## src/rtl/draw_scheduler.sv

```systemverilog
// Draw command scheduler: queues clear-screen and line commands, then sequences
// framebuffer writes either from an internal raster scan or an external line drawer.
module draw_scheduler #(
    parameter int FIFO_DEPTH   = 8,
    parameter int DELAY_CYCLES = 25_000_000,
    parameter int SCR_W        = 640,
    parameter int SCR_H        = 480
) (
    input  logic        clk,
    input  logic        reset_n,
    input  logic        cmd_valid,
    output logic        cmd_ready,
    input  logic        cmd_clear,
    input  logic [10:0] cmd_x0,
    input  logic [10:0] cmd_y0,
    input  logic [10:0] cmd_x1,
    input  logic [10:0] cmd_y1,
    input  logic        cmd_color,
    input  logic        abort,
    output logic        ld_start,
    output logic [10:0] ld_x0,
    output logic [10:0] ld_y0,
    output logic [10:0] ld_x1,
    output logic [10:0] ld_y1,
    input  logic [10:0] ld_x,
    input  logic [10:0] ld_y,
    input  logic        ld_done,
    output logic [10:0] fb_x,
    output logic [10:0] fb_y,
    output logic        fb_color,
    output logic        fb_write,
    output logic        busy,
    output logic [3:0]  fifo_count,
    output logic        drop_err
);

    localparam int          PW       = (FIFO_DEPTH > 1) ? $clog2(FIFO_DEPTH) : 1;
    localparam logic [4:0]  DEPTH_L  = 5'(FIFO_DEPTH);
    localparam logic [10:0] W_L      = 11'(SCR_W);
    localparam logic [10:0] H_L      = 11'(SCR_H);
    localparam logic [10:0] W_LAST   = 11'(SCR_W - 1);
    localparam logic [10:0] H_LAST   = 11'(SCR_H - 1);
    localparam logic [31:0] DLY_LAST = 32'(DELAY_CYCLES - 1);

    typedef enum logic [1:0] {IDLE, CLEAR, DRAW, DELAY} state_t;

    typedef struct packed {
        logic        clr;
        logic [10:0] x0;
        logic [10:0] y0;
        logic [10:0] x1;
        logic [10:0] y1;
        logic        color;
    } cmd_t;

    cmd_t          fifo_mem [FIFO_DEPTH];
    cmd_t          head;
    logic [PW-1:0] wr_ptr_reg, rd_ptr_reg;
    logic          push, pop, load_line, drop, line_ok;

    state_t        state_reg, state_next;
    logic [10:0]   cx_reg, cy_reg;
    logic [31:0]   dly_cnt_reg;
    logic [1:0]    draw_cnt_reg;
    logic          color_reg;
    logic [10:0]   fb_x_reg, fb_y_reg;
    logic          fb_color_reg;

    assign cmd_ready = ({1'b0, fifo_count} < DEPTH_L);
    assign busy      = (state_reg != IDLE) || (fifo_count != 4'd0);
    assign head      = fifo_mem[rd_ptr_reg];
    assign line_ok   = (head.x0 < W_L) && (head.x1 < W_L) &&
                       (head.y0 < H_L) && (head.y1 < H_L);

    // Command storage is not reset; only the pointers define validity.
    always_ff @(posedge clk) begin
        if (push) begin
            fifo_mem[wr_ptr_reg] <= {cmd_clear, cmd_x0, cmd_y0, cmd_x1, cmd_y1, cmd_color};
        end
    end

    always_comb begin
        state_next = state_reg;
        push       = cmd_valid && cmd_ready && !abort;
        pop        = 1'b0;
        load_line  = 1'b0;
        drop       = 1'b0;
        case (state_reg)
            IDLE: begin
                if (fifo_count != 4'd0) begin
                    pop = 1'b1;
                    if (head.clr) begin
                        state_next = CLEAR;
                    end else if (line_ok) begin
                        state_next = DRAW;
                        load_line  = 1'b1;
                    end else begin
                        drop = 1'b1;
                    end
                end
            end
            CLEAR: begin
                if (cx_reg == W_LAST && cy_reg == H_LAST) state_next = IDLE;
            end
            DRAW: begin
                // The drawer's done may still be high from the previous line for
                // the first two cycles, so it only counts from the third cycle.
                if (draw_cnt_reg == 2'd2 && ld_done)
                    state_next = (DELAY_CYCLES == 0) ? IDLE : DELAY;
            end
            DELAY: begin
                if (dly_cnt_reg == DLY_LAST) state_next = IDLE;
            end
            default: state_next = IDLE;
        endcase
        if (abort) begin
            state_next = IDLE;
            pop        = 1'b0;
            load_line  = 1'b0;
            drop       = 1'b0;
        end
    end

    always_comb begin
        fb_write = 1'b0;
        fb_x     = fb_x_reg;
        fb_y     = fb_y_reg;
        fb_color = fb_color_reg;
        case (state_reg)
            CLEAR: begin
                fb_write = 1'b1;
                fb_x     = cx_reg;
                fb_y     = cy_reg;
                fb_color = 1'b0;
            end
            DRAW: begin
                fb_write = 1'b1;
                fb_x     = ld_x;
                fb_y     = ld_y;
                fb_color = color_reg;
            end
            default: ;
        endcase
    end

    always_ff @(posedge clk or negedge reset_n) begin
        if (!reset_n) begin
            state_reg    <= IDLE;
            wr_ptr_reg   <= '0;
            rd_ptr_reg   <= '0;
            fifo_count   <= 4'd0;
            cx_reg       <= 11'd0;
            cy_reg       <= 11'd0;
            dly_cnt_reg  <= 32'd0;
            draw_cnt_reg <= 2'd0;
            drop_err     <= 1'b0;
            ld_start     <= 1'b0;
            ld_x0        <= 11'd0;
            ld_y0        <= 11'd0;
            ld_x1        <= 11'd0;
            ld_y1        <= 11'd0;
            color_reg    <= 1'b0;
            fb_x_reg     <= 11'd0;
            fb_y_reg     <= 11'd0;
            fb_color_reg <= 1'b0;
        end else begin
            state_reg    <= state_next;
            ld_start     <= load_line;
            fb_x_reg     <= fb_x;
            fb_y_reg     <= fb_y;
            fb_color_reg <= fb_color;
            if (drop) drop_err <= 1'b1;
            if (load_line) begin
                ld_x0     <= head.x0;
                ld_y0     <= head.y0;
                ld_x1     <= head.x1;
                ld_y1     <= head.y1;
                color_reg <= head.color;
            end
            if (abort) begin
                wr_ptr_reg <= '0;
                rd_ptr_reg <= '0;
                fifo_count <= 4'd0;
            end else begin
                if (push) wr_ptr_reg <= wr_ptr_reg + 1'b1;
                if (pop)  rd_ptr_reg <= rd_ptr_reg + 1'b1;
                if (push && !pop)      fifo_count <= fifo_count + 4'd1;
                else if (pop && !push) fifo_count <= fifo_count - 4'd1;
            end
            // Scan counters rest at zero so every clear starts at (0,0).
            if (abort || state_reg != CLEAR) begin
                cx_reg <= 11'd0;
                cy_reg <= 11'd0;
            end else if (cx_reg == W_LAST) begin
                cx_reg <= 11'd0;
                cy_reg <= (cy_reg == H_LAST) ? 11'd0 : cy_reg + 11'd1;
            end else begin
                cx_reg <= cx_reg + 11'd1;
            end
            if (state_reg != DRAW)        draw_cnt_reg <= 2'd0;
            else if (draw_cnt_reg != 2'd2) draw_cnt_reg <= draw_cnt_reg + 2'd1;
            if (state_reg != DELAY) dly_cnt_reg <= 32'd0;
            else                    dly_cnt_reg <= dly_cnt_reg + 32'd1;
        end
    end

endmodule
```

## config.mk

```make
export PLATFORM = asap7
export DESIGN_NAME = draw_scheduler
export DESIGN_NICKNAME = d
export VERILOG_FILES = /design/src/rtl/draw_scheduler.sv
export SDC_FILE = /design/constraint.sdc
export NUM_CORES = 1
export LEC_CHECK = 0
export ABC_AREA = 1
export BUFFER_PORTS_ARGS = -buffer_cell BUFx2_ASAP7_75t_R
export CAP_MARGIN = 20
export CORE_MARGIN = 1
export CORE_UTILIZATION = 55
export CORNER = TC
export DETAILED_ROUTE_END_ITERATION = 7
export PLACE_DENSITY = 0.71
export SETUP_SLACK_MARGIN = 5.0
export SYNTH_ARGS = -nofsm -noshare
export SYNTH_HDL_FRONTEND = slang
export SYNTH_SLANG_ARGS = --single-unit
```

## constraint.sdc

```tcl
# times in ps, capacitances in fF
create_clock -name clk -period 737 [get_ports clk]
set_clock_uncertainty 5 [all_clocks]
set_input_delay 147.4 -clock clk [delete_from_list [all_inputs] [get_ports clk]]
set_output_delay 147.4 -clock clk [all_outputs]
set_load 1 [all_outputs]
```

# Word level (Yosys, flattened, before mapping)
# Memories as Yosys holds them, arrays and structs flattened.
# Cells that the tools add are included.
# classes
div_mod_pow	0
muxes	42
n_eq_ne	16
mul	0
reduce_logical	24
addsub	8
order_cmp	5
bitwise_logic	0
shift	0
# op_table
cell	count
2-to-1 mux 11 bit	5
one-hot mux 11 bit (2 select lines)	2
adder 32 x 1 -> 32 bit (second input constant)	1
equality test 32 x 25 -> 1 bit (second input constant)	1
2-to-1 mux 32 bit	1
adder 11 x 1 -> 11 bit (second input constant)	2
< comparator 11 x 10 -> 1 bit (second input constant)	2
< comparator 11 x 9 -> 1 bit (second input constant)	2
2-to-1 mux 2 bit	9
2-to-1 mux 1 bit	16
2-to-1 mux 3 bit	4
2-to-1 mux 4 bit	3
!= test 3 bit (second input constant)	4
equality test 11 x 10 -> 1 bit (second input constant)	1
equality test 11 x 9 -> 1 bit (second input constant)	1
nonzero test 2 bit	5
logical AND 1 bit	9
one-hot mux 2 bit (4 select lines)	1
adder 3 x 1 -> 3 bit (second input constant)	2
equality test 2 bit (second input constant)	3
!= test 2 bit (second input constant)	3
AND reduction 5 bit	1
adder 4 x 1 -> 4 bit (second input constant)	1
< comparator 4 bit (second input constant)	1
12 further kinds	15
# totals
register_bits	138
n_memories	1
mem_bits_rw	368
output_inout_bits	76
inputBits	73
latchBits	0
wordCells	114
romBits	0
# mem_list
memory	depth	word_bits	rd	rd_ports_with_merged_regs	write_ports	line_no	text
fifo_mem	8	46	1	0	1	56	cmd_t fifo_mem [FIFO_DEPTH];

# Logic depth before layout (Yosys ltp)
# An unclocked memory read counts as a cell.
# logic_depth
ltp_word	10
mapped_depth	15
mapped_depth_nobuf	12

# Worst setup path after synthesis
# OpenSTA, ideal clock, no wires.
# synth_path
path_type	input to register
startpoint	input abort
endpoint	memory fifo_mem[2][6] (netlist name)
slack_ps	290.4
arrival_time_ps	423.7
required_time_ps	714.0
setup_ps	18.0
stages	10
path_buffers	3
path_cell_list	BUFx3 INVx2 AND3x1 AND2x2 INVx1 OR3x1 BUFx2 BUFx2 NAND2x1 OA21x2
# synth_via
elab_chain_len	4
# synth_lines
item	line_no	text
start: declaration	19	input logic abort,
zero test 1 bit	84	push = cmd_valid && cmd_ready && !abort;
logical AND 1 bit	84	
2-to-1 mux 1 bit	77	if (push) begin
2-to-1 mux 1 bit (not written as such)	78	fifo_mem[wr_ptr_reg] <= {cmd_clear, cmd_x0, cmd_y0, cmd_x1, cmd_y1, cmd_color};
end: declaration	56	
# No other way between the ends.

# Worst setup path in the final report
# layout_path
startpoint	register state_reg[1]
endpoint	output fb_color
# layout_via
elab_chain_len	2
# layout_lines
item	line_no	text
start: declaration	61	state_t state_reg, state_next;
start signal: assignment	167	state_reg <= state_next;
equality test 2 bit or equality test 2 x 1 -> 1 bit (tied branches)	129	case (state_reg)
one-hot mux 1 bit (2 select lines) (*)	129	
end: declaration	30	output logic fb_color,
# Mark *: on every way between the ends. The rest lies on a longest branch, timed or not.

==> impl_metrics.csv <==
group,metric,value,unit
grt,gr-total-overflow,0,
drt,first_iter_violations,379,
finish,seqCellArea,160,sq um
setup_path,cpMostUsedCell,"NOR2x1",
placement,dp_hpwl,4350,um
cts,cts_num_sinks,506,
setup_path,critical_path_class,"reg -> out",
synth,synthTopCellsByArea,"DFFHQNx1, DFFASRHQNx1, OA21x2",
timing,rsz0062_at_grt,"no",
finish,layout-drive-gt1-share,20.6,%
synth,yosys.area.top_type,"DFFHQNx1",
drt,drc,0,
run_status,status,"finished, final reports clean",
placement,dpl-instance-area,371,sq um
setup_path,path_buf_inv,2,
synth,ys_ff_latch,506,
timing,hold_viol,0,
drt,wl_per_cell,2.23,um
finish,fin_nets,2960,
setup_path,cp-end-kind,"output pin",
cts,post-cts-setup-buffers,0,
finish,final_cell_area,383,sq um
timing,fin_crit,683,ps
floorplan,dieArea,757,sq um
floorplan,io_pins,149,
drt,via_count,23400,
floorplan,num_rows,94,
drt,first_pass_iters,6,
setup_path,cpPeakStageDelay,134,ps
cts,clock_path_buffers,3,
placement,gp_congestion,0.562,
timing,maxSlewHeadroom,21.9,%
drt,drtAntennaViolNets,0,
pwr,ir_drop,4.00,mV
drt,viasPerCell,7.44,
placement,io_buffers,148,
grt,grt_pass1_vias,21500,
finish,n_antenna_cell,0,
synth,synth_seq_area_share,44.6,%
finish,area_growth,7.07,%
cts,cts_max_level,1,
finish,fillers,3329,
pwr,p_per_area,7500,nW/um^2
cts,clock_latency,103,ps
synth,avgSynthCellArea,0.132,sq um
setup_path,worstPathRequired,585,ps
timing,fin_crit_sh,92.6,%
placement,post-place-cells,3093,
setup_path,path_cells,"NOR2x1 > NOR2x1 > INVx1 > OAI22x1 > BUFx2",
timing,slew_viol_final,0,
finish,final_common_cell,"DFFHQNx1",
synth,ys_warn_count,1,
timing,tns,0,ps
pwr,total_power,2.87,mW
grt,grt_pass1_wl,11100,um
drt,routed_wl,7010,um
timing,max_freq,1460,MHz
synth,yosysUniqueCellTypes,41,
floorplan,initial_core_util,55.4,%
timing,worstMarginPinSlew,250,ps
cts,hold_buffers,0,
cts,cts_tree,"built",
job,timing.max_cap.violations,0,
synth,synthCells,2710,
finish,layout_common_cells,"DFFHQNx1, INVx1, NOR2x1, NAND2x1, OA21x2",
grt,grt.total_usage,11.0,%
setup_path,cpLargestDelayFamily,"simple AND/OR/NAND/NOR gates",
cts,cts_root_buf,"BUFx8",
synth,synth_area,358,sq um
cts,clk_pin_slew_worst_paths,17,ps
pwr,p_leak,330,nW
timing,setup_violations,0,
finish,finalNonFillerCells,3145,
floorplan,core,646,sq um
setup_path,worstPathMaxFanout,27,
floorplan,die_w,27.5,um
worst_hold_path,holdCritPathClass,"reg -> reg",
setup_path,cp_slowest_cell,"DFFASRHQNx1",
finish,final_util,59.3,%
cts,cts_resized,0,
grt,grt_max_degree,140,
synth,synth_top_cell_area_share,30.0,%
floorplan,dieHeight,27.5,um
setup_path,arrival,530,ps
finish,largest_register_ff_count,368,
cts,cts_buffers,28,
setup_path,start_kind,"register",
finish,multiInputGateArea,169,sq um
-- report_power, final --
| group | internal [mW] | switching (mW) |
|---|---|---|
| Combinational | 0.491 | 0.549 |
| Sequential | 1.10 | 0.122 |
| Clock | 0.323 | 0.290 |
| Total | 1.91 | 0.961 |
-- through the flow --
step	hold slack [ps]	worst slack, ps
after floorplan	48.7	290
after global placement	49.2	170
after detailed placement	48.8	159
after CTS	48.8	49.4
after global routing	51.1	17.6
final	48.3	54.2
-- layout make-up --
cell class	count	share of cell area [%]
multi-input combinational	1691	44.0
clock buffer	41	2.89
tap	236	1.80
inverter	341	3.92
clock inverter	11	0.297
tie	138	1.58
timing repair buffer	181	3.81
sequential	506	41.7
-- logic make-up (layout without fill, tap and decap cells) --
group	after synthesis	count (layout)	share of synthesized area, %
adders and majority gates	1	1	0.0367
other	1	138	0.0122
and+or+nand+nor	835	835	21.9
buffers and inverters	512	574	8.22
xor gates and xnor gates	7	7	0.314
AOI/OAI and AO/OA	848	848	25.0
DFF	506	506	44.6
-- synth_stat cells --
| master | number |
|---|---|
| TIEHIx1 | 1 |
| OR2x2 | 26 |
| MAJx2 | 1 |
| BUFx2 | 135 |
| AND4x1 | 8 |
| BUFx6f | 11 |
| AO22x1 | 50 |
| INVx1 | 338 |
| NOR2x1 | 322 |
| OA22x2 | 1 |
| OR3x1 | 15 |
| AOI21x1 | 98 |
| NAND3x2 | 10 |
| NAND3x1 | 34 |
| BUFx4 | 2 |
| INVx2 | 2 |
| BUFx4f | 7 |
| OA21x2 | 285 |
| NAND2x1 | 298 |
| NAND2x2 | 3 |
| AOI211x1 | 4 |
| OAI21x1 | 121 |
| AO221x1 | 22 |
| OR4x1 | 1 |
| OA211x2 | 2 |
| BUFx12f | 2 |
| INVx3 | 1 |
| OAI22x1 | 7 |
| AO21x1 | 254 |
| AOI22x1 | 3 |
| AND2x2 | 26 |
| AND3x1 | 85 |
| NOR3x1 | 2 |
| DFFHQNx1 | 368 |
| NOR2x2 | 1 |
| BUFx5 | 8 |
| XOR2x2 | 7 |
| AO32x1 | 1 |
| DFFASRHQNx1 | 138 |
| BUFx3 | 6 |
| AND5x1 | 4 |
-- worst paths after layout --
path	startpoint	to	slack (ps)	cells past startpoint
worst max register to register	rd_ptr_reg[0]	ld_y0[2]	174	11
max in group asynchronous	reset_n	ld_y0[1]	515	2
worst min register to register	fb_color_reg	fb_color_reg	48	1
min in group asynchronous	reset_n	dly_cnt_reg[13]	64	1
worst min-delay path	fb_color_reg	fb_color_reg	48	1
worst max-delay path	state_reg[1]	fb_color	54	5
-- worst register-to-register path: cells and delay by family, from the launching register on --
family / cells / stage delay (ps)
and+or+nand+nor: 5 / 260
buffers and inverters: 2 / 113
AOI/OAI and AO/OA: 4 / 79
DFF: 1 / 78
-- metal layers --
layer / vias to the layer above / global-route usage, % / routed length [um]
M6: 0 / 0 / 0
M3: 1218 / 22.2 / 3350
M7: - / 0 / 0
M5: 0 / 1.68 / 168
M4: 107 / 1.91 / 647
M2: 13100 / 27.7 / 2840
M1: 8984 / - / -
(Power assumes the default switching activity.)
